This design was run with a modified .lib file in place of the original IHP SG13G2 PDK's. Gate delays, capacitances and power were changed (see the excerpt below), so these are not the results of the original IHP SG13G2. The PDK's .lef, .gds and wire RC files are unchanged.

--- config.mk ---
export PLATFORM = ihp-sg13g2
export DESIGN_NAME = uart_rx_ctrl
export DESIGN_NICKNAME = d
export VERILOG_FILES = /design/src/rtl/uart_rx_pkg.sv /design/src/rtl/uart_rx_edge_bit_counter.sv /design/src/rtl/uart_rx_ctrl.sv
export SDC_FILE = /design/constraint.sdc
export NUM_CORES = 1
export LEC_CHECK = 0
export ABC_AREA = 1
export BUFFER_PORTS_ARGS = -buffer_cell sg13g2_buf_1
export CORE_MARGIN = 20
export CORE_UTILIZATION = 30
export CTS_CLUSTER_DIAMETER = 60
export DETAILED_ROUTE_END_ITERATION = 10
export HOLD_SLACK_MARGIN = 0.06
export LIB_FILES = /design/modified/sg13g2_stdcell_typ_1p20V_25C.lib
export PLACE_DENSITY = 0.52
export SLEW_MARGIN = 10
export SYNTH_ARGS = -nofsm -noshare
export SYNTH_HDL_FRONTEND = slang
export SYNTH_SLANG_ARGS = --single-unit
--- constraint.sdc ---
create_clock -name CLK -period 1.55 [get_ports CLK]
set_input_delay 0.0775 -clock CLK [delete_from_list [all_inputs] [get_ports CLK]]
set_output_delay 0.0775 -clock CLK [all_outputs]
set_load 0.005 [all_outputs]
--- src/rtl/uart_rx_pkg.sv ---
// Shared types and constants for the UART receive controller.
package uart_rx_pkg;
    localparam int DATA_W = 8;

    localparam logic PAR_EVEN = 1'b0;
    localparam logic PAR_ODD  = 1'b1;

    typedef enum logic [2:0] {
        IDLE,
        START,
        DATA,
        PARITY,
        STOP
    } rx_state_e;
endpackage

--- src/rtl/uart_rx_edge_bit_counter.sv ---
// Oversample edge counter and data-bit counter for the UART receiver.
module uart_rx_edge_bit_counter (
    input  logic       CLK,
    input  logic       RST,
    input  logic       enable,
    input  logic       bit_en,
    input  logic [5:0] prescale,
    output logic [5:0] edge_cnt,
    output logic [2:0] bit_cnt,
    output logic       bit_done
);
    logic [5:0] edge_cnt_q, edge_cnt_d;
    logic [2:0] bit_cnt_q, bit_cnt_d;

    // Any prescale value terminates a bit within 64 cycles because the
    // 6-bit counter always reaches prescale-1 before wrapping.
    assign bit_done = enable && (edge_cnt_q == prescale - 6'd1);

    always_comb begin
        edge_cnt_d = edge_cnt_q;
        bit_cnt_d  = bit_cnt_q;
        if (!enable)
            edge_cnt_d = '0;
        else if (bit_done)
            edge_cnt_d = '0;
        else
            edge_cnt_d = edge_cnt_q + 6'd1;

        if (!bit_en)
            bit_cnt_d = '0;
        else if (bit_done)
            bit_cnt_d = bit_cnt_q + 3'd1;
    end

    always_ff @(posedge CLK or negedge RST) begin
        if (!RST) begin
            edge_cnt_q <= '0;
            bit_cnt_q  <= '0;
        end else begin
            edge_cnt_q <= edge_cnt_d;
            bit_cnt_q  <= bit_cnt_d;
        end
    end

    assign edge_cnt = edge_cnt_q;
    assign bit_cnt  = bit_cnt_q;
endmodule

--- src/rtl/uart_rx_ctrl.sv ---
// UART receive controller: frame FSM, data shifter, parity/stop checking.
module uart_rx_ctrl
    import uart_rx_pkg::*;
(
    input  logic              CLK,
    input  logic              RST,
    input  logic              RX_IN,
    input  logic [5:0]        Prescale,
    input  logic              PAR_EN,
    input  logic              PAR_TYP,
    input  logic              sampled_bit,
    output logic              data_samp_en,
    output logic [5:0]        edge_cnt,
    output logic [DATA_W-1:0] P_DATA,
    output logic              data_valid,
    output logic              par_err,
    output logic              stp_err
);
    rx_state_e          state_q, state_d;
    logic [DATA_W-1:0]  shift_q, shift_d;
    logic [DATA_W-1:0]  p_data_q, p_data_d;
    logic [5:0]         prescale_q, prescale_d;
    logic               par_en_q, par_en_d;
    logic               par_typ_q, par_typ_d;
    logic               frame_err_q, frame_err_d;
    logic               samp_en_q, samp_en_d;
    logic               data_valid_q, data_valid_d;
    logic               par_err_q, par_err_d;
    logic               stp_err_q, stp_err_d;

    logic [2:0]         bit_cnt;
    logic               bit_done;
    logic               exp_par;

    uart_rx_edge_bit_counter u_cnt (
        .CLK      (CLK),
        .RST      (RST),
        .enable   (state_q != IDLE),
        .bit_en   (state_q == DATA),
        .prescale (prescale_q),
        .edge_cnt (edge_cnt),
        .bit_cnt  (bit_cnt),
        .bit_done (bit_done)
    );

    assign exp_par = (^shift_q) ^ (par_typ_q == PAR_ODD);

    always_comb begin
        state_d      = state_q;
        shift_d      = shift_q;
        p_data_d     = p_data_q;
        prescale_d   = prescale_q;
        par_en_d     = par_en_q;
        par_typ_d    = par_typ_q;
        frame_err_d  = frame_err_q;
        data_valid_d = 1'b0;
        par_err_d    = 1'b0;
        stp_err_d    = 1'b0;
        case (state_q)
            IDLE: if (!RX_IN) begin
                // Frame configuration is frozen for the whole frame.
                state_d     = START;
                prescale_d  = Prescale;
                par_en_d    = PAR_EN;
                par_typ_d   = PAR_TYP;
                frame_err_d = 1'b0;
            end
            START: if (bit_done)
                state_d = sampled_bit ? IDLE : DATA;
            DATA: if (bit_done) begin
                shift_d = {sampled_bit, shift_q[DATA_W-1:1]};
                if (bit_cnt == 3'd7)
                    state_d = par_en_q ? PARITY : STOP;
            end
            PARITY: if (bit_done) begin
                if (sampled_bit != exp_par) begin
                    frame_err_d = 1'b1;
                    par_err_d   = 1'b1;
                end
                state_d = STOP;
            end
            STOP: if (bit_done) begin
                if (!sampled_bit)
                    stp_err_d = 1'b1;
                else if (!frame_err_q) begin
                    p_data_d     = shift_q;
                    data_valid_d = 1'b1;
                end
                state_d = IDLE;
            end
            default: state_d = IDLE;
        endcase
        // Held through every non-idle cycle so the sampler keeps its votes.
        samp_en_d = (state_d != IDLE);
    end

    always_ff @(posedge CLK or negedge RST) begin
        if (!RST) begin
            state_q      <= IDLE;
            shift_q      <= '0;
            p_data_q     <= '0;
            prescale_q   <= '0;
            par_en_q     <= 1'b0;
            par_typ_q    <= 1'b0;
            frame_err_q  <= 1'b0;
            samp_en_q    <= 1'b0;
            data_valid_q <= 1'b0;
            par_err_q    <= 1'b0;
            stp_err_q    <= 1'b0;
        end else begin
            state_q      <= state_d;
            shift_q      <= shift_d;
            p_data_q     <= p_data_d;
            prescale_q   <= prescale_d;
            par_en_q     <= par_en_d;
            par_typ_q    <= par_typ_d;
            frame_err_q  <= frame_err_d;
            samp_en_q    <= samp_en_d;
            data_valid_q <= data_valid_d;
            par_err_q    <= par_err_d;
            stp_err_q    <= stp_err_d;
        end
    end

    assign data_samp_en = samp_en_q;
    assign P_DATA       = p_data_q;
    assign data_valid   = data_valid_q;
    assign par_err      = par_err_q;
    assign stp_err      = stp_err_q;
endmodule
--- ihp-sg13g2_excerpts/config.mk ---
# Some lines of ihp-sg13g2/config.mk
# A value set with ?= is a default, which the design's own settings replace.
export DONT_USE_CELLS += \
sg13g2_lgcp_1 \
sg13g2_sighold \
sg13g2_slgcp_1 \
sg13g2_dfrbp_2
export MIN_ROUTING_LAYER    ?= Metal2
export MAX_ROUTING_LAYER    ?= Metal5
--- ihp-sg13g2_excerpts/tech.lef ---
# Some lines of ihp-sg13g2/lef/sg13g2_tech.lef
LAYER Metal1
  TYPE ROUTING ;
  DIRECTION HORIZONTAL ;
  PITCH 0.42 ;
  WIDTH 0.16 ;
END Metal1
LAYER Metal2
  TYPE ROUTING ;
  DIRECTION VERTICAL ;
  PITCH 0.48 ;
  WIDTH 0.20 ;
END Metal2
LAYER Metal3
  TYPE ROUTING ;
  DIRECTION HORIZONTAL ;
  PITCH 0.42 ;
  WIDTH 0.20 ;
END Metal3
LAYER Metal4
  TYPE ROUTING ;
  DIRECTION VERTICAL ;
  PITCH 0.48 ;
  WIDTH 0.20 ;
END Metal4
LAYER Metal5
  TYPE ROUTING ;
  DIRECTION HORIZONTAL ;
  PITCH 0.42 ;
  WIDTH 0.20 ;
END Metal5
# Some lines of ihp-sg13g2/lef/sg13g2_stdcell.lef
SITE CoreSite
  CLASS CORE ;
  SIZE 0.48 BY 3.78 ;
END CoreSite
--- ihp-sg13g2_excerpts/setRC.tcl ---
# Some lines of ihp-sg13g2/setRC.tcl
# Resistance in kohm and capacitance in pF, per um of wire. Final timing uses extracted values instead.
set_layer_rc -layer Metal2 -resistance 2.53519E-03 -capacitance 1.69121E-04
set_layer_rc -layer Metal3 -resistance 1.54329E-03 -capacitance 1.82832E-04
set_layer_rc -layer Metal4 -resistance 6.31424E-04 -capacitance 1.66454E-04
set_layer_rc -layer Metal5 -resistance 6.84051E-04 -capacitance 8.57431E-05
set_wire_rc -signal -resistance 2.07259E-03 -capacitance 1.73072E-04
set_wire_rc -clock -resistance 2.48603E-03 -capacitance 1.44812E-04
--- ihp-sg13g2_excerpts/modified/cells.lib ---
/* modified .lib (not the original values) */
/* Excerpt of the modified library that the flow read. It holds, for a selection of cell families,
   the type with the most total area after synthesis of the first run. Some cells of the worst setup
   path after layout of the first run are included. Delay tables are given for some arcs of that
   path, cut to the rows and columns near its slews and loads. The other tables are samples, cut to
   their first index points. Everything else is left out. */
/* /design/modified/sg13g2_stdcell_typ_1p20V_25C.lib (modified) */
library (sg13g2_stdcell_typ_1p20V_25C) {
  delay_model : table_lookup;
  capacitive_load_unit (1,pf);
  leakage_power_unit : "1pW";
  time_unit : "1ns";
  voltage_unit : "1V";
  input_threshold_pct_fall : 50;
  input_threshold_pct_rise : 50;
  nom_voltage : 1.2;
  output_threshold_pct_fall : 50;
  output_threshold_pct_rise : 50;
  slew_lower_threshold_pct_fall : 20;
  slew_lower_threshold_pct_rise : 20;
  slew_upper_threshold_pct_fall : 80;
  slew_upper_threshold_pct_rise : 80;
  power_lut_template (POWER_7x7ds1) {
    variable_1 : input_transition_time;
    variable_2 : total_output_net_capacitance;
  }
  lu_table_template (TIMING_DELAY_7x7ds1) {
    variable_1 : input_net_transition;
    variable_2 : total_output_net_capacitance;
  }
  power_lut_template (passive_POWER_7x1ds1) {
    variable_1 : input_transition_time;
  }
  cell (sg13g2_a21oi_1) {
    area : 9.072;
    cell_leakage_power : 62.9624;
    pin (Y) {
      direction : "output";
      function : "!((A1*A2)+B1)";
      timing () {
        related_pin : "A2";
        timing_sense : negative_unate;
        timing_type : combinational;
        cell_fall (TIMING_DELAY_7x7ds1) {
          index_1 ("0.0186, 0.0966");
          index_2 ("0.001, 0.0234");
          values ( \
            "0.0529089, 0.167274", \
            "0.0877555, 0.212455" \
          );
        }
      }
    }
    pin (A1) {
      direction : "input";
      capacitance : 0.00289336;
      rise_capacitance : 0.00286648;
      fall_capacitance : 0.00292024;
    }
    pin (A2) {
      direction : "input";
      capacitance : 0.00292751;
      rise_capacitance : 0.00297199;
      fall_capacitance : 0.00288303;
    }
    pin (B1) {
      direction : "input";
      capacitance : 0.00276316;
      rise_capacitance : 0.00283085;
      fall_capacitance : 0.00269548;
    }
  }
  cell (sg13g2_and2_1) {
    area : 9.072;
    cell_leakage_power : 130.73;
    pin (X) {
      direction : "output";
      function : "(A*B)";
      timing () {
        related_pin : "A";
        timing_sense : positive_unate;
        timing_type : combinational;
        cell_rise (TIMING_DELAY_7x7ds1) {
          index_1 ("0.0186, 0.0966, 0.174");
          index_2 ("0.001, 0.0234, 0.039");
          values ( \
            "0.0590048, 0.120223, 0.159119", \
            "0.0876536, 0.149738, 0.188566", \
            "0.106454, 0.169274, 0.208303" \
          );
        }
      }
    }
    pin (A) {
      direction : "input";
      capacitance : 0.00282224;
      rise_capacitance : 0.00282425;
      fall_capacitance : 0.00282022;
    }
    pin (B) {
      direction : "input";
      capacitance : 0.00281509;
      rise_capacitance : 0.00287434;
      fall_capacitance : 0.00275584;
    }
  }
  cell (sg13g2_buf_1) {
    area : 7.2576;
    pin (X) {
      direction : "output";
      function : "A";
      timing () {
        related_pin : "A";
        timing_sense : positive_unate;
        timing_type : combinational;
        cell_rise (TIMING_DELAY_7x7ds1) {
          index_1 ("0.0186, 0.0966");
          index_2 ("0.001, 0.0234");
          values ( \
            "0.0501979, 0.116468", \
            "0.083804, 0.15072" \
          );
        }
      }
    }
    pin (A) {
      direction : "input";
      capacitance : 0.00278397;
      rise_capacitance : 0.00282006;
      fall_capacitance : 0.00274788;
    }
  }
  cell (sg13g2_buf_8) {
    area : 23.5872;
    cell_leakage_power : 588.787;
    pin (X) {
      direction : "output";
      function : "A";
    }
    pin (A) {
      direction : "input";
      capacitance : 0.0105359;
      rise_capacitance : 0.0107119;
      fall_capacitance : 0.0103599;
    }
  }
  cell (sg13g2_dfrbpq_1) {
    area : 48.9888;
    cell_leakage_power : 525.831;
    pin (Q) {
      direction : "output";
      function : "IQ";
    }
    pin (CLK) {
      direction : "input";
      capacitance : 0.00274198;
      rise_capacitance : 0.00293966;
      fall_capacitance : 0.00251136;
      internal_power () {
        rise_power (passive_POWER_7x1ds1) {
          index_1 ("0.0186, 0.0966, 0.174");
          values ( \
            "0.0135876, 0.0131124, 0.0131449" \
          );
        }
      }
    }
    pin (D) {
      direction : "input";
      capacitance : 0.00140542;
      rise_capacitance : 0.00139543;
      fall_capacitance : 0.00141542;
    }
    pin (RESET_B) {
      direction : "input";
      capacitance : 0.00503579;
      rise_capacitance : 0.00504562;
      fall_capacitance : 0.0050276;
    }
    ff (IQ,IQN) {
      clear : "RESET_B'";
      clocked_on : "CLK";
      next_state : "D";
    }
  }
  cell (sg13g2_dfrbpq_2) {
    area : 50.8032;
    pin (Q) {
      direction : "output";
      function : "IQ";
      timing () {
        related_pin : "CLK";
        timing_sense : non_unate;
        timing_type : rising_edge;
        cell_fall (TIMING_DELAY_7x7ds1) {
          index_1 ("0.0186, 0.0966");
          index_2 ("0.001, 0.0468, 0.078");
          values ( \
            "0.193483, 0.265836, 0.306504", \
            "0.237073, 0.309342, 0.350054" \
          );
        }
      }
    }
    pin (CLK) {
      direction : "input";
      capacitance : 0.00275127;
      rise_capacitance : 0.00294928;
      fall_capacitance : 0.00252025;
    }
    pin (D) {
      direction : "input";
      capacitance : 0.00140905;
      rise_capacitance : 0.0013992;
      fall_capacitance : 0.00141891;
    }
    pin (RESET_B) {
      direction : "input";
      capacitance : 0.00507941;
      rise_capacitance : 0.00508967;
      fall_capacitance : 0.00507087;
    }
    ff (IQ,IQN) {
      clear : "RESET_B'";
      clocked_on : "CLK";
      next_state : "D";
    }
  }
  cell (sg13g2_inv_1) {
    area : 5.4432;
    cell_leakage_power : 35.9118;
    pin (Y) {
      direction : "output";
      function : "!(A)";
      timing () {
        related_pin : "A";
        timing_sense : negative_unate;
        timing_type : combinational;
        cell_rise (TIMING_DELAY_7x7ds1) {
          index_1 ("0.0186, 0.0966, 0.174");
          index_2 ("0.001, 0.0234");
          values ( \
            "0.0294075, 0.121403", \
            "0.0569618, 0.182152", \
            "0.0707268, 0.230273" \
          );
        }
      }
    }
    pin (A) {
      direction : "input";
      capacitance : 0.00378503;
      rise_capacitance : 0.00385334;
      fall_capacitance : 0.00371674;
    }
  }
  cell (sg13g2_mux2_1) {
    area : 18.144;
    cell_leakage_power : 172.437;
    pin (X) {
      direction : "output";
      function : "(!S*A0)+(S*A1)";
      timing () {
        related_pin : "A0";
        timing_sense : positive_unate;
        timing_type : combinational;
        cell_rise (TIMING_DELAY_7x7ds1) {
          index_1 ("0.0186, 0.0966, 0.174");
          index_2 ("0.001, 0.0234");
          values ( \
            "0.0645429, 0.122237", \
            "0.0935559, 0.151521", \
            "0.113299, 0.171994" \
          );
        }
      }
    }
    pin (A0) {
      direction : "input";
      capacitance : 0.00364252;
      rise_capacitance : 0.00369814;
      fall_capacitance : 0.00358688;
    }
    pin (A1) {
      direction : "input";
      capacitance : 0.00377884;
      rise_capacitance : 0.00383424;
      fall_capacitance : 0.00372344;
    }
    pin (S) {
      direction : "input";
      capacitance : 0.00661591;
      rise_capacitance : 0.00667653;
      fall_capacitance : 0.00655528;
    }
  }
  cell (sg13g2_nand2_1) {
    area : 7.2576;
    cell_leakage_power : 55.247;
    pin (Y) {
      direction : "output";
      function : "!(A*B)";
      timing () {
        related_pin : "B";
        timing_sense : negative_unate;
        timing_type : combinational;
        cell_fall (TIMING_DELAY_7x7ds1) {
          index_1 ("0.0966, 0.174");
          index_2 ("0.001, 0.0234");
          values ( \
            "0.0710363, 0.196421", \
            "0.0880257, 0.233667" \
          );
        }
      }
      internal_power () {
        related_pin : "B";
        rise_power (POWER_7x7ds1) {
          index_1 ("0.0186, 0.0966, 0.174");
          index_2 ("0.001, 0.0234");
          values ( \
            "0.00243605, 0.0026203", \
            "0.00224554, 0.0024503", \
            "0.00239083, 0.00237329" \
          );
        }
      }
    }
    pin (A) {
      direction : "input";
      capacitance : 0.00380943;
      rise_capacitance : 0.00386448;
      fall_capacitance : 0.00375437;
    }
    pin (B) {
      direction : "input";
      capacitance : 0.00393112;
      rise_capacitance : 0.00408676;
      fall_capacitance : 0.00377546;
    }
  }
  cell (sg13g2_nand2_2) {
    area : 10.8864;
    pin (Y) {
      direction : "output";
      function : "!(A*B)";
      timing () {
        related_pin : "A";
        timing_sense : negative_unate;
        timing_type : combinational;
        cell_fall (TIMING_DELAY_7x7ds1) {
          index_1 ("0.0186, 0.0966");
          index_2 ("0.001, 0.0468, 0.078");
          values ( \
            "0.0330332, 0.1529, 0.232032", \
            "0.0579104, 0.202163, 0.282257" \
          );
        }
      }
    }
    pin (A) {
      direction : "input";
      capacitance : 0.00738094;
      rise_capacitance : 0.00750317;
      fall_capacitance : 0.00725872;
    }
    pin (B) {
      direction : "input";
      capacitance : 0.00754133;
      rise_capacitance : 0.00785705;
      fall_capacitance : 0.00722561;
    }
  }
  cell (sg13g2_nor2_1) {
    area : 7.2576;
    cell_leakage_power : 65.5096;
    pin (Y) {
      direction : "output";
      function : "!(A+B)";
    }
    pin (A) {
      direction : "input";
      capacitance : 0.00422655;
      rise_capacitance : 0.00418693;
      fall_capacitance : 0.00426616;
    }
    pin (B) {
      direction : "input";
      capacitance : 0.00405749;
      rise_capacitance : 0.00415995;
      fall_capacitance : 0.00395502;
    }
  }
  cell (sg13g2_nor2_2) {
    area : 10.8864;
    pin (Y) {
      direction : "output";
      function : "!(A+B)";
      timing () {
        related_pin : "A";
        timing_sense : negative_unate;
        timing_type : combinational;
        cell_rise (TIMING_DELAY_7x7ds1) {
          index_1 ("0.0186, 0.0966, 0.174");
          index_2 ("0.001, 0.0234, 0.039");
          values ( \
            "0.050819, 0.137002, 0.195512", \
            "0.0809192, 0.176598, 0.236136", \
            "0.0962216, 0.207342, 0.270352" \
          );
        }
      }
    }
    pin (A) {
      direction : "input";
      capacitance : 0.00806661;
      rise_capacitance : 0.00800306;
      fall_capacitance : 0.00813017;
    }
    pin (B) {
      direction : "input";
      capacitance : 0.00779;
      rise_capacitance : 0.00799406;
      fall_capacitance : 0.00758594;
    }
  }
  cell (sg13g2_o21ai_1) {
    area : 9.072;
    cell_leakage_power : 124.107;
    pin (Y) {
      direction : "output";
      function : "!((A1+A2)*B1)";
      timing () {
        related_pin : "A1";
        timing_sense : negative_unate;
        timing_type : combinational;
        cell_rise (TIMING_DELAY_7x7ds1) {
          index_1 ("0.0966, 0.174");
          index_2 ("0.001, 0.0234");
          values ( \
            "0.0991622, 0.266273", \
            "0.118439, 0.295116" \
          );
        }
      }
    }
    pin (A1) {
      direction : "input";
      capacitance : 0.00387728;
      rise_capacitance : 0.00398381;
      fall_capacitance : 0.00377076;
    }
    pin (A2) {
      direction : "input";
      capacitance : 0.00384169;
      rise_capacitance : 0.00405667;
      fall_capacitance : 0.00362671;
    }
    pin (B1) {
      direction : "input";
      capacitance : 0.00369107;
      rise_capacitance : 0.00379456;
      fall_capacitance : 0.00358759;
    }
  }
  cell (sg13g2_xnor2_1) {
    area : 14.5152;
    cell_leakage_power : 107.122;
    pin (Y) {
      direction : "output";
      function : "!(A^B)";
      timing () {
        related_pin : "A";
        timing_sense : non_unate;
        timing_type : combinational;
        cell_rise (TIMING_DELAY_7x7ds1) {
          index_1 ("0.0186, 0.0966, 0.174");
          index_2 ("0.001, 0.0234, 0.039");
          values ( \
            "0.0467806, 0.160317, 0.237658", \
            "0.0704665, 0.187981, 0.265636", \
            "0.0851806, 0.211876, 0.290201" \
          );
        }
      }
      internal_power () {
        related_pin : "B";
        rise_power (POWER_7x7ds1) {
          index_1 ("0.0186, 0.0966");
          index_2 ("0.001, 0.0234, 0.039");
          values ( \
            "0.00747738, 0.0074463, 0.00727666", \
            "0.00716042, 0.00730861, 0.0072726" \
          );
        }
      }
    }
    pin (A) {
      direction : "input";
      capacitance : 0.00612775;
      rise_capacitance : 0.00616393;
      fall_capacitance : 0.00609157;
    }
    pin (B) {
      direction : "input";
      capacitance : 0.00554626;
      rise_capacitance : 0.00556947;
      fall_capacitance : 0.00552304;
    }
  }
}
(results with the modified .lib)
* Cells and area after synthesis of the first run, for the excerpt's cell types
Cells by type:
- dfrbpq_1 | number 41, area of all instances 2008.5 µm²
- xnor2_1 | number 15, area of all instances 217.7 µm²
- nand2_1 | number 27, area of all instances 196.0 µm²
- nor2_1 | number 22, area of all instances 159.7 µm²
- o21ai_1 | number 16, area of all instances 145.2 µm²
- inv_1 | number 26, area of all instances 141.5 µm²
- a21oi_1 | number 14, area of all instances 127.0 µm²
- mux2_1 | number 5, area of all instances 90.7 µm²
- and2_1 | number 4, area of all instances 36.3 µm²
- nor2_2 | number 3, area of all instances 32.7 µm²
- buf_8 | number 1, area of all instances 23.6 µm²
- nand2_2 | number 2, area of all instances 21.8 µm²
- buf_1 | number 1, area of all instances 7.3 µm²
- other types (11) | number 27, area of all instances 303.0 µm²
- total | number 204, area of all instances 3510.9 µm²

* Cell delays on the worst setup path of the routed design of the first run
With extracted wires. A load is pins plus wire; the timer also models wire resistance, so a delay can differ from the table's value at that load.
Start of the path: kind flip-flop to flip-flop, launch clock arrival 0.2380 ns
Arcs:
- dfrbpq_2 | timing arc CLK->Q, edge in and out rise->fall, input wire delay 0.0000 ns, input transition 0.0411 ns, fanout 2, load capacitance 0.0181 pF, cell delay 0.2329 ns, arrival at the output 0.4710 ns
- nor2_2 | timing arc A->Y, edge in and out fall->rise, input wire delay 0.0002 ns, input transition 0.0470 ns, fanout 3, load capacitance 0.0168 pF, cell delay 0.1250 ns, arrival at the output 0.5962 ns
- nand3_1 | timing arc A->Y, edge in and out rise->fall, input wire delay 0.0002 ns, input transition 0.1142 ns, fanout 3, load capacitance 0.0127 pF, cell delay 0.1812 ns, arrival at the output 0.7776 ns
- o21ai_1 | timing arc A1->Y, edge in and out fall->rise, input wire delay 0.0001 ns, input transition 0.1598 ns, fanout 1, load capacitance 0.0045 pF, cell delay 0.1421 ns, arrival at the output 0.9198 ns
- nand2_1 | timing arc B->Y, edge in and out rise->fall, input wire delay 0.0000 ns, input transition 0.0970 ns, fanout 1, load capacitance 0.0076 pF, cell delay 0.1083 ns, arrival at the output 1.0281 ns
- nand2_2 | timing arc A->Y, edge in and out fall->rise, input wire delay 0.0000 ns, input transition 0.0802 ns, fanout 3, load capacitance 0.0154 pF, cell delay 0.0736 ns, arrival at the output 1.1018 ns
- nand2_2 | timing arc A->Y, edge in and out rise->fall, input wire delay 0.0001 ns, input transition 0.0774 ns, fanout 4, load capacitance 0.0209 pF, cell delay 0.1116 ns, arrival at the output 1.2135 ns
- nor2_2 | timing arc A->Y, edge in and out fall->rise, input wire delay 0.0003 ns, input transition 0.0975 ns, fanout 3, load capacitance 0.0163 pF, cell delay 0.1464 ns, arrival at the output 1.3602 ns
- buf_4 | timing arc A->X, edge in and out rise->rise, input wire delay 0.0002 ns, input transition 0.1394 ns, fanout 7, load capacitance 0.0356 pF, cell delay 0.1595 ns, arrival at the output 1.5199 ns
- buf_1 | timing arc A->X, edge in and out rise->rise, input wire delay 0.0003 ns, input transition 0.0549 ns, fanout 2, load capacitance 0.0087 pF, cell delay 0.0887 ns, arrival at the output 1.6089 ns
- a21oi_1 | timing arc A2->Y, edge in and out rise->fall, input wire delay 0.0000 ns, input transition 0.0453 ns, fanout 1, load capacitance 0.0034 pF, cell delay 0.0773 ns, arrival at the output 1.6862 ns
End of the path: arrival 1.6863 ns, required time 1.6482 ns, slack -0.0381 ns

(results with the modified .lib)
==> results by group, run 1 <==
Logic synthesis
  – Xor/xnor share of the synthesized area: 0.07855
  – Top cell type's share of synthesized area: 0.5721
  – Syn Area/Cell: between 15 and 20 um2
  – Cells after Synth: between 200 and 250
  – Simple-Gate Fraction of Synth Area: 0.1731
  – Netlist Area Pre-Place: roughly 3500 um2
  – Combinational family with the most area after synthesis: simple AND/OR/NAND/NOR gates
  – Mux contribution to synthesized area: 0.03721
  – Post-synthesis register bit count: 41
  – Largest area contributor in the netlist: dfrbpq_1
  – Synth unique cells: 24
  – Post-synthesis compound-gate area fraction: 0.08114
  – Synth Warn #: 1
  – Mapped Nets: about 220
  – Seq/Total Area, Yosys: 0.5721
  – Area contributors post-synth: dfrbpq_1 (57%), xnor2_1 (6.2%), nand2_1 (5.6%), nor2_1 (4.5%), o21ai_1 (4.1%)

Timing
  – Slew HR: 0.9113
  – Max-fanout violation count: 0
  – Max Freq: between 600 and 700 MHz
  – TNS Setup: -0.1359 ns
  – Hold Fails Final Rpt: 0
  – Final worst slack: -0.03809 ns
  – Final setup fails: 8
  – Period Utilization, post-route: 1.025
  – Layout Skew: ~0.0054 ns
  – Slew Limit Fails: 0
  – RSZ-0062 raised after global routing: yes
  – Worst slew pin tran: between 0.2 and 0.25 ns
  – Min cycle time layout: 1.588 ns

Layout
  – Multi-input logic area: about 1400 um2
  – Fillers: about 710
  – Commonest non-fill, non-tap cells in the layout: buf_1 (61), dfrbpq_1 (39), inv_1 (25)
  – Synthesis-to-finish area growth: 25.01%
  – Nets: 292
  – Final std cells w/o fill: roughly 290
  – Share of layout cells above drive strength 1: 0.1719
  – Reg area: between 2000 and 2500 um2
  – Commonest non-fill, non-tap cell in the layout: buf_1
  – Number of diodes: 0

Setup path
  – WS Path Type: flip-flop to flip-flop
  – Crit. End Element: flip-flop
  – Slowest stage delay, CP: around 0.23 ns
  – WP buf/inv: 2
  – Slowest-stage cell, CP: dfrbpq_2
  – Worst EP arrival: 1.69 ns
  – CP Data Required Time: 1.65 ns
  – CP Cell Sequence: nor2_2 > nand3_1 > o21ai_1 > nand2_1 > nand2_2 > nand2_2 > nor2_2 > buf_4 > buf_1 > a21oi_1
  – Delay-heaviest family, CP: simple AND/OR/NAND/NOR gates
  – Max FO, Critical Path: 7
  – Startpoint Class: flip-flop

Floorplan
  – I/O pins: 30
  – Well Taps: 0
  – Initial core utilization: 0.3185
  – DIE AREA: 21960 um2
  – Core ar.: between 10000 and 15000 um2
  – Height of the die: 148.2 um
  – Die width: between 100 and 150 um
  – Row cnt: 27

Clock network
  – Clock Path Buffers: 2
  – Root Buffer: buf_4
  – Clock Latency Late Sink: between 0.2 and 0.25 ns
  – CTS tree: built
  – Clock transition at the registers of the reported paths: approximately 0.04 ns
  – Num CTS Buffers: 9
  – Clock sink count: slightly above 40
  – H-tree levels: 3

Run status
  – Failing checks: negative setup slack
  – Status: finished with violations

Routing
  – Routed len/inst: roughly 21 um
  – Drt pass-1 iters: 4
  – DRC: 0
  – Vias per cell: about 5.2
  – Routed Antenna Nets: 0
  – Routed WL: approximately 5.9 mm
  – Initial detailed-routing violation count: 53
  – Via count: 1470

Placed design
  – Dpl hpwl: approximately 4.5 mm
  – Placed Cells: ~250
  – Final GP Congestion: around 0.48
  – IO Port Bufs: 29
  – DP Worst Slack: -0.04530 ns

Power
  – Leakage: 388.4 nW
  – IR drop worst, VDD: ~4700 uV
  – Power per cell area: 847.0 nW/um2
  – Pwr Total: 3.718 mW

Global route
  – Tot GR Track Use: 0.03844
  – Total grt overflow: 0
  – First-pass GRT wire length: 9.273 mm
  – Vias in the first global route: about 1.6k
  – Largest net degree at the start of global routing: 9
  – Initial antenna violation count: 0

Job
  – Max-cap violations: 0

Hold path
  – HP Class: input port to flip-flop
==> path summary, 6_finish.rpt <==
path,from,endpoint,slack [ns],cells past startpoint
worst max-delay path,prescale_q[0],shift_q[1],-0.04,10
worst min-delay path,RX_IN,prescale_q[0],0.09,4
worst max register to register,prescale_q[0],shift_q[1],-0.04,10
worst min register to register,P_DATA[0],P_DATA[0],0.34,1
max in group asynchronous,RST,u_cnt.edge_cnt[2],0.91,3
min in group asynchronous,RST,P_DATA[4],0.20,1
==> cell usage after synthesis, drive strengths merged <==
cell type  count
nand3          4
dfrbpq        41
nand2b         4
nor3           6
inv           27
nand2         29
xor2           4
buf            4
nor2          25
and2           4
o21ai         16
a21o           1
xnor2         15
a21oi         14
nand4          2
mux2           7
and3           1
==> cell families (layout without fill, tap and decap cells) <==
| logic type | after synthesis | count (layout) |
|---|---|---|
| muxes | 7 | 7 |
| and+or+nand+nor | 75 | 75 |
| buffers and inverters | 31 | 112 |
| DFF | 41 | 41 |
| xor gates and xnor gates | 19 | 19 |
| AOI/OAI and AO/OA | 31 | 31 |
==> metal layers <==
layer | routed length, um | GRT usage
Metal2 | 3412 | 0.09955
Metal3 | 2493 | 0.05915
Metal4 | 15 | 0
Metal5 | 0 | 0
==> per-stage QoR <==
step / area, um2 / utilization / hold WS [ns]
floorplan: 3514 / - / 0.1900
global placement: 3883 / 0.3523 / 0.2621
detailed placement: 3883 / 0.3523 / 0.2611
CTS: 4238 / 0.3845 / 0.08852
global route: 4389 / 0.3982 / 0.1091
finish: 4389 / 0.3982 / 0.09439
==> registers in the layout, summed over array words and instances (netlist names) <==
| name | cells |
|---|---|
| P_DATA | 8 |
| u_cnt.edge_cnt | 6 |
| par_err | 1 |
| frame_err_q | 1 |
| prescale_q | 6 |
| state_q | 3 |
| data_samp_en | 1 |
| shift_q | 8 |
| stp_err | 1 |
| par_typ_q | 1 |
| u_cnt.bit_cnt | 3 |
| par_en_q | 1 |
| data_valid | 1 |
==> area by class of cell <==
class,count,share of cell area
repair buffers,69,0.1459
clock buffers,16,0.04134
flip-flops and latches,41,0.4585
inverters,27,0.03514
multi-input cells,132,0.3191
==> timing repair <==
| item | 4_1_cts | 5_1_grt |
|---|---|---|
| setup buffers | 2 | 6 |
| hold buffers | 8 | 0 |
| hold endpoints to repair | 8 | 0 |
| resized for setup | 8 | 19 |
| setup endpoints to repair | 14 | 36 |
| pin swaps | 9 | 8 |
==> worst reg2reg max path, stage by stage (launching register included) <==
cell and delay (ns):
dfrbpq_2 0.23, nor2_2 0.13, nand3_1 0.18, o21ai_1 0.14
nand2_1 0.11, nand2_2 0.07, nand2_2 0.11, nor2_2 0.15
buf_4 0.16, buf_1 0.09, a21oi_1 0.08
==> report_power, final <==
part,internal (mW),switching [mW]
Sequential,2.16,0.118
Clock,0.245,0.256
Combinational,0.445,0.489
No activity file was read; power rests on OpenSTA's default activity.
==> run 2, diff against run 1 <==
Settings changed: BUFFER_PORTS_ARGS -buffer_cell sg13g2_buf_1 to -buffer_cell sg13g2_buf_2, PLACE_DENSITY 0.52 to 0.5.
Clock period 1.55 ns to 1.66 ns, I/O delays scaled along.
(results with the modified .lib)
==> run 2 against run 1 <==
  * The flow now finishes without violations
  * Via count grew 2.2%
  * Die area stayed put
  * Hold slack worse by 0.022 ns
  * Clock power shrank 6.2%
  * Register-to-register slack better by 0.07 ns
  * Count of clock-buffer cells in the layout did not move
  * Global-route usage is 0.23 points higher
  * Power decreased by 6.7%
  * Highest routed layer is now Metal3
  * Non-clock buffer count shrank 4
  * Routed wire length grew 1.7%
  * Critical path depth grew 2
  * Critical path type unchanged
  * Critical endpoint is now shift_q[7]
  * Worst setup slack improved by 0.071 ns
==> results by group, run 2 (synthesized netlist as in run 1, its figures left out) <==
Global route
  – Vias in the first global route: 1638
  – Initial antenna violation count: 0
  – Total grt overflow: 0
  – First-pass GRT wire length: between 9 and 10 mm
  – Largest net degree at the start of global routing: 9
  – Tot GR Track Use: 0.04070

Layout
  – Number of diodes: 0
  – Nets: ~290
  – Post-layout util: 0.3939
  – Commonest non-fill, non-tap cells in the layout: dfrbpq_1 (39), buf_2 (37), inv_1 (24), buf_1 (24)
  – Commonest non-fill, non-tap cell in the layout: dfrbpq_1
  – Synthesis-to-finish area growth: 23.67%
  – Share of layout cells above drive strength 1: 0.2598

Routing
  – Routed Antenna Nets: 0
  – Via count: approximately 1.5k
  – Routed wl Metal3: 2.601 mm
  – Vias per cell: between 5 and 6
  – Routed WL: between 6 and 7 mm
  – Drt pass-1 iters: 4
  – DRC: 0
  – Initial detailed-routing violation count: 29
  – Metal2 Wirelength: 3.423 mm
  – Routed len/inst: about 21 um
  – Metal4 wire len: 0 um

Placed design
  – Dpl hpwl: 4.507 mm
  – IO Port Bufs: 29
  – DP Worst Slack: -0.001497 ns
  – Final GP Congestion: 0.4716

Timing
  – Hold Fails Final Rpt: 0
  – Max Freq: 614.5 MHz
  – Final setup fails: 0
  – Slew HR: 0.8883
  – Max-fanout violation count: 0
  – Hold slack: between 0.07 and 0.08 ns
  – Period Utilization, post-route: 0.9803
  – Layout Skew: slightly above 0.003 ns
  – Final worst slack: approximately 0.033 ns
  – RSZ-0062 raised after global routing: yes
  – Slew Limit Fails: 0
  – Min cycle time layout: around 1.6 ns
  – Worst slew pin tran: approximately 0.28 ns

Floorplan
  – DIE AREA: 21960 um2
  – I/O pins: 30
  – Row cnt: 27
  – Well Taps: 0
  – Core ar.: between 10000 and 15000 um2
  – Height of the die: around 150 um
  – Die width: ~150 um
  – Initial core utilization: 0.3185

Hold path
  – HP Class: input port to flip-flop

Setup path
  – Slowest stage delay, CP: roughly 0.23 ns
  – Worst reg2reg setup slack: around 0.033 ns
  – Worst EP arrival: approximately 1.7 ns
  – CP Cell Sequence: buf_1 > inv_2 > nor2_1 > nand2_1 > o21ai_1 > nand2_2 > nor2_2 > nand2_2 > nor2_2 > buf_2 > nand2_2 > o21ai_1
  – CP Data Required Time: roughly 1.8 ns
  – Max FO, Critical Path: 5
  – WP buf/inv: 3
  – Slowest-stage cell, CP: dfrbpq_2
  – Delay-heaviest family, CP: simple AND/OR/NAND/NOR gates
  – Crit. End Element: flip-flop
  – Startpoint Class: flip-flop
  – WS Path Type: flip-flop to flip-flop
  – Most used cell, CP: nand2_2

Job
  – Max-cap violations: 0

Power
  – Leakage: a little under 400 nW
  – Sequential share of power: 0.614
  – IR drop worst, VDD: between 5000 and 6000 uV
  – Sw Share: 0.2325
  – P_sw: approximately 0.81 mW
  – Comb pwr share: 0.250
  – Internal Dissipation: ~2.7 mW
  – Clock network power share: 0.136
  – Power per cell area: 798.7 nW/um2

Clock network
  – Clock sink count: a little over 40
  – Clock Path Buffers: 2
  – Clock transition at the registers of the reported paths: 0.04 ns
  – Clock Latency Late Sink: between 0.2 and 0.3 ns
  – Root Buffer: buf_4
  – Num CTS Buffers: 9
  – CTS tree: built
  – H-tree levels: 3

Run status
  – Status: complete, no violations
-- run 2: repair_timing --
| action | 4_1_cts | 5_1_grt |
|---|---|---|
| setup buffers | 2 | 8 |
| resized for setup | 1 | 25 |
| hold buffers | 8 | 0 |
| endpoints found under the hold margin | 8 | 0 |
| endpoints found under the setup margin | 2 | 30 |
| cloned | 0 | 0 |
| pin swaps | 1 | 8 |
-- run 2: cell type report --
cell class | instances | area, um2
multi-input cells | 132 | 1344
fillers | 708 | 6681
flip-flops and latches | 41 | 2012
clock buffers | 16 | 181.4
repair buffers | 65 | 651.4
inverters | 27 | 152.4
-- run 2: power by group through the flow --
stage	Clock (mW)	Combinational, mW	Sequential (mW)
2_1_floorplan	0	0.572	2.14
5_1_grt	0.528	0.966	2.15
4_1_cts	0.487	0.799	2.13
3_5_place_dp	0	0.780	2.15
3_3_place_gp	0	0.780	2.15
6_report	0.470	0.868	2.13
-- run 2: per-stage QoR --
step / instance area [um2] / std cells / TNS, ns / power (mW)
2_1_floorplan: 3511 / 204 / 0 / 2.712
3_3_place_gp: 3865 / 247 / 0 / 2.928
3_5_place_dp: 3865 / 247 / -0.001497 / 2.931
4_1_cts: 4193 / 273 / 0 / 3.415
5_1_grt: 4342 / 281 / -0.9134 / 3.642
6_report: 4342 / 281 / 0 / 3.468
-- run 2: path summary, 6_finish.rpt --
| kind | from | endpoint | cells past startpoint |
|---|---|---|---|
| min in group asynchronous | RST | par_err | 1 |
| hold / removal | sampled_bit | shift_q[7] | 3 |
| hold reg to reg | P_DATA[0] | P_DATA[0] | 1 |
| setup / recovery | prescale_q[0] | shift_q[7] | 12 |
| setup reg to reg | prescale_q[0] | shift_q[7] | 12 |
| max in group asynchronous | RST | u_cnt.bit_cnt[1] | 3 |
-- run 2: worst register-to-register path: stages (launching register included) --
cell,delay (ns)
dfrbpq_2,0.23
buf_1,0.09
inv_2,0.07
nor2_1,0.09
nand2_1,0.08
o21ai_1,0.08
nand2_2,0.10
nor2_2,0.14
nand2_2,0.14
nor2_2,0.19
buf_2,0.16
nand2_2,0.07
o21ai_1,0.05
-- run 2: routing by layer --
layer	global-route usage	share of wire	up-vias
Metal1	-	-	833
Metal2	0.1023	0.57	670
Metal3	0.06495	0.43	0
Metal4	0	0	0
Metal5	0	0	-
==> run 3, diff against run 2 <==
Settings changed: CORE_UTILIZATION 30 to 55, PLACE_DENSITY 0.5 to 0.81, REMOVE_ABC_BUFFERS set to 1.
(results with the modified .lib)
==> run 3 against run 2 <==
  * Sequential share of layout area rose by 0.73 points
  * Worst setup slack improved by 0.023 ns
  * Count of clock-buffer cells in the layout did not move
  * Hold slack improved by 0.0080 ns
  * First-iteration DRC count rose by 79%
  * Cell count fell by 1.4%
  * Global-route usage rose by 1.4 points
  * Routed wire length fell by 9.2%
  * Sequential cell count did not move
  * Via count fell by 2.5%
  * Final area fell by 1.5%
  * Critical path type unchanged
  * Largest cell class unchanged
  * Largest power group unchanged
  * Highest routed layer is now Metal4
==> results by group, run 3 (synthesized netlist as in run 1, its figures left out) <==
Timing
  – Final worst slack: around 0.055 ns
  – Min cycle time layout: roughly 1.6 ns
  – TNS Setup: 0 ns
  – Slew HR: 0.8562
  – Hold slack: approximately 0.081 ns
  – Final setup fails: 0
  – Slew Limit Fails: 0
  – Hold Fails Final Rpt: 0
  – Worst slew pin tran: approximately 0.36 ns
  – Period Utilization, post-route: 0.9667
  – RSZ-0062 raised after global routing: yes
  – Layout Skew: 0.007102 ns
  – Max Freq: a little over 600 MHz
  – Max-fanout violation count: 0

Power
  – P_sw: a little under 0.8 mW
  – Leakage: 122.9 nW
  – Power per cell area: roughly 800 nW/um2
  – Comb pwr share: 0.243
  – Clock network power share: 0.133
  – Pwr Total: 3.425 mW
  – IR drop worst, VDD: between 5000 and 6000 uV
  – Internal Dissipation: roughly 2.6 mW
  – Sequential share of power: 0.624
  – Sw Share: 0.2287

Clock network
  – Clock sink count: just over 40
  – Clock Latency Late Sink: around 0.24 ns
  – Clock Path Buffers: 2
  – Num CTS Buffers: 9
  – CTS tree: built
  – H-tree levels: 3
  – Clock transition at the registers of the reported paths: around 0.050 ns
  – Root Buffer: buf_4

Routing
  – Routed Antenna Nets: 0
  – Drt pass-1 iters: 4
  – DRC: 0
  – Metal2 Wirelength: roughly 3.1 mm
  – Vias per cell: 5.289
  – Metal4 wire len: roughly 76 um
  – Routed WL: between 5 and 6 mm
  – Via count: about 1.5k
  – Routed len/inst: 19.74 um
  – Routed wl Metal3: roughly 2.2 mm
  – Initial detailed-routing violation count: 52

Global route
  – Grt Metal4 use: 0
  – Vias in the first global route: approximately 1.5k
  – Initial antenna violation count: 0
  – Largest net degree at the start of global routing: 9
  – First-pass GRT wire length: 8.503 mm
  – Most Crowded Layer GR: Metal2
  – Metal2 usage: 0.1456
  – GRT Metal3 Usage: 0.08167
  – Total grt overflow: 0
  – Tot GR Track Use: 0.05475

Floorplan
  – Core ar.: around 6000 um2
  – Well Taps: 0
  – I/O pins: 30
  – Row cnt: 20
  – DIE AREA: 14370 um2
  – Initial core utilization: 0.5828
  – Height of the die: 119.9 um
  – Die width: 119.9 um

Setup path
  – Worst Setup SP: prescale_q[1]
  – Worst Setup EP: u_cnt.edge_cnt[3]
  – Reg2Reg Launch Point: prescale_q[1]
  – WS Path Type: flip-flop to flip-flop
  – Crit. End Element: flip-flop
  – Worst reg2reg setup slack: ~0.055 ns
  – RR Endpoint: u_cnt.edge_cnt[3]
  – Max FO, Critical Path: 6
  – Worst EP arrival: between 1.5 and 2 ns
  – Startpoint Class: flip-flop
  – CP Data Required Time: roughly 1.7 ns
  – Reg2reg path depth: 10

Layout
  – Post-layout util: 0.7096
  – Nets: roughly 280
  – Number of diodes: 0
  – Commonest non-fill, non-tap cells in the layout: dfrbpq_1 (39), buf_2 (33), inv_1 (25), nand2_1 (25), buf_1 (25)
  – Commonest non-fill, non-tap cell in the layout: dfrbpq_1
  – Fillers: 276
  – Synthesis-to-finish area growth: 21.76%
  – Non-Filler Cell Area, Final: around 4300 um2
  – Final std cells w/o fill: about 280
  – Share of layout cells above drive strength 1: 0.2202

Placed design
  – DP Worst Slack: -0.02677 ns
  – Dpl hpwl: between 4 and 5 mm
  – Cell area after placement: between 3000 and 4000 um2
  – IO Port Bufs: 29
  – Final GP Congestion: 0.4827
  – Placed Cells: between 200 and 250

Run status
  – Status: complete, no violations

Job
  – Max-cap violations: 0

Hold path
  – HP Class: input port to flip-flop
==> run 3: layout make-up <==
type / instances / area [um2] / share of cell area
flip-flops and latches: 41 / 2012 / 0.4707
multi-input cells: 132 / 1323 / 0.3094
repair buffers: 61 / 607.8 / 0.1422
inverters: 27 / 150.6 / 0.03523
clock buffers: 16 / 181.4 / 0.04244
==> run 3: repair_timing <==
item                                   CTS  global route
gates resized for setup                  0            11
setup endpoints to repair                3            27
endpoints found under the hold margin    8             0
pin swaps                                2             5
setup buffers                            1             4
hold buffers                             8             0
==> run 3: worst min-delay path by stage <==
stage | from | endpoint | slack (ns) | cells past startpoint
floorplan | RST | P_DATA[0] | 0.20 | 0
global placement | Prescale[4] | prescale_q[4] | 0.27 | 2
detailed placement | Prescale[5] | prescale_q[5] | 0.27 | 2
CTS | sampled_bit | shift_q[7] | 0.07 | 3
global route | RST | P_DATA[4] | 0.08 | 1
finish | sampled_bit | shift_q[7] | 0.08 | 3
==> run 3: routing by layer <==
| layer | vias up | share of wire |
|---|---|---|
| Metal5 | - | 0 |
| Metal4 | 0 | 0.014 |
| Metal3 | 17 | 0.41 |
| Metal2 | 620 | 0.57 |
| Metal1 | 828 | - |
==> run 3: power by group through the flow <==
stage	registers, mW	clock network, mW	logic, mW
3_5_place_dp	2.15	0	0.767
4_1_cts	2.13	0.465	0.783
5_1_grt	2.15	0.511	0.914
6_report	2.14	0.456	0.833
2_1_floorplan	2.14	0	0.572
3_3_place_gp	2.14	0	0.759
==> run 3: critical path, cell delays in order (launching register included) <==
cell and delay (ns):
dfrbpq_2 0.24, nor2_2 0.12, buf_1 0.11, nand2_2 0.06, xnor2_1 0.09, xnor2_1 0.09
nor2_2 0.10, nand2_2 0.09, buf_1 0.09, nand2_1 0.23, nor3_1 0.20
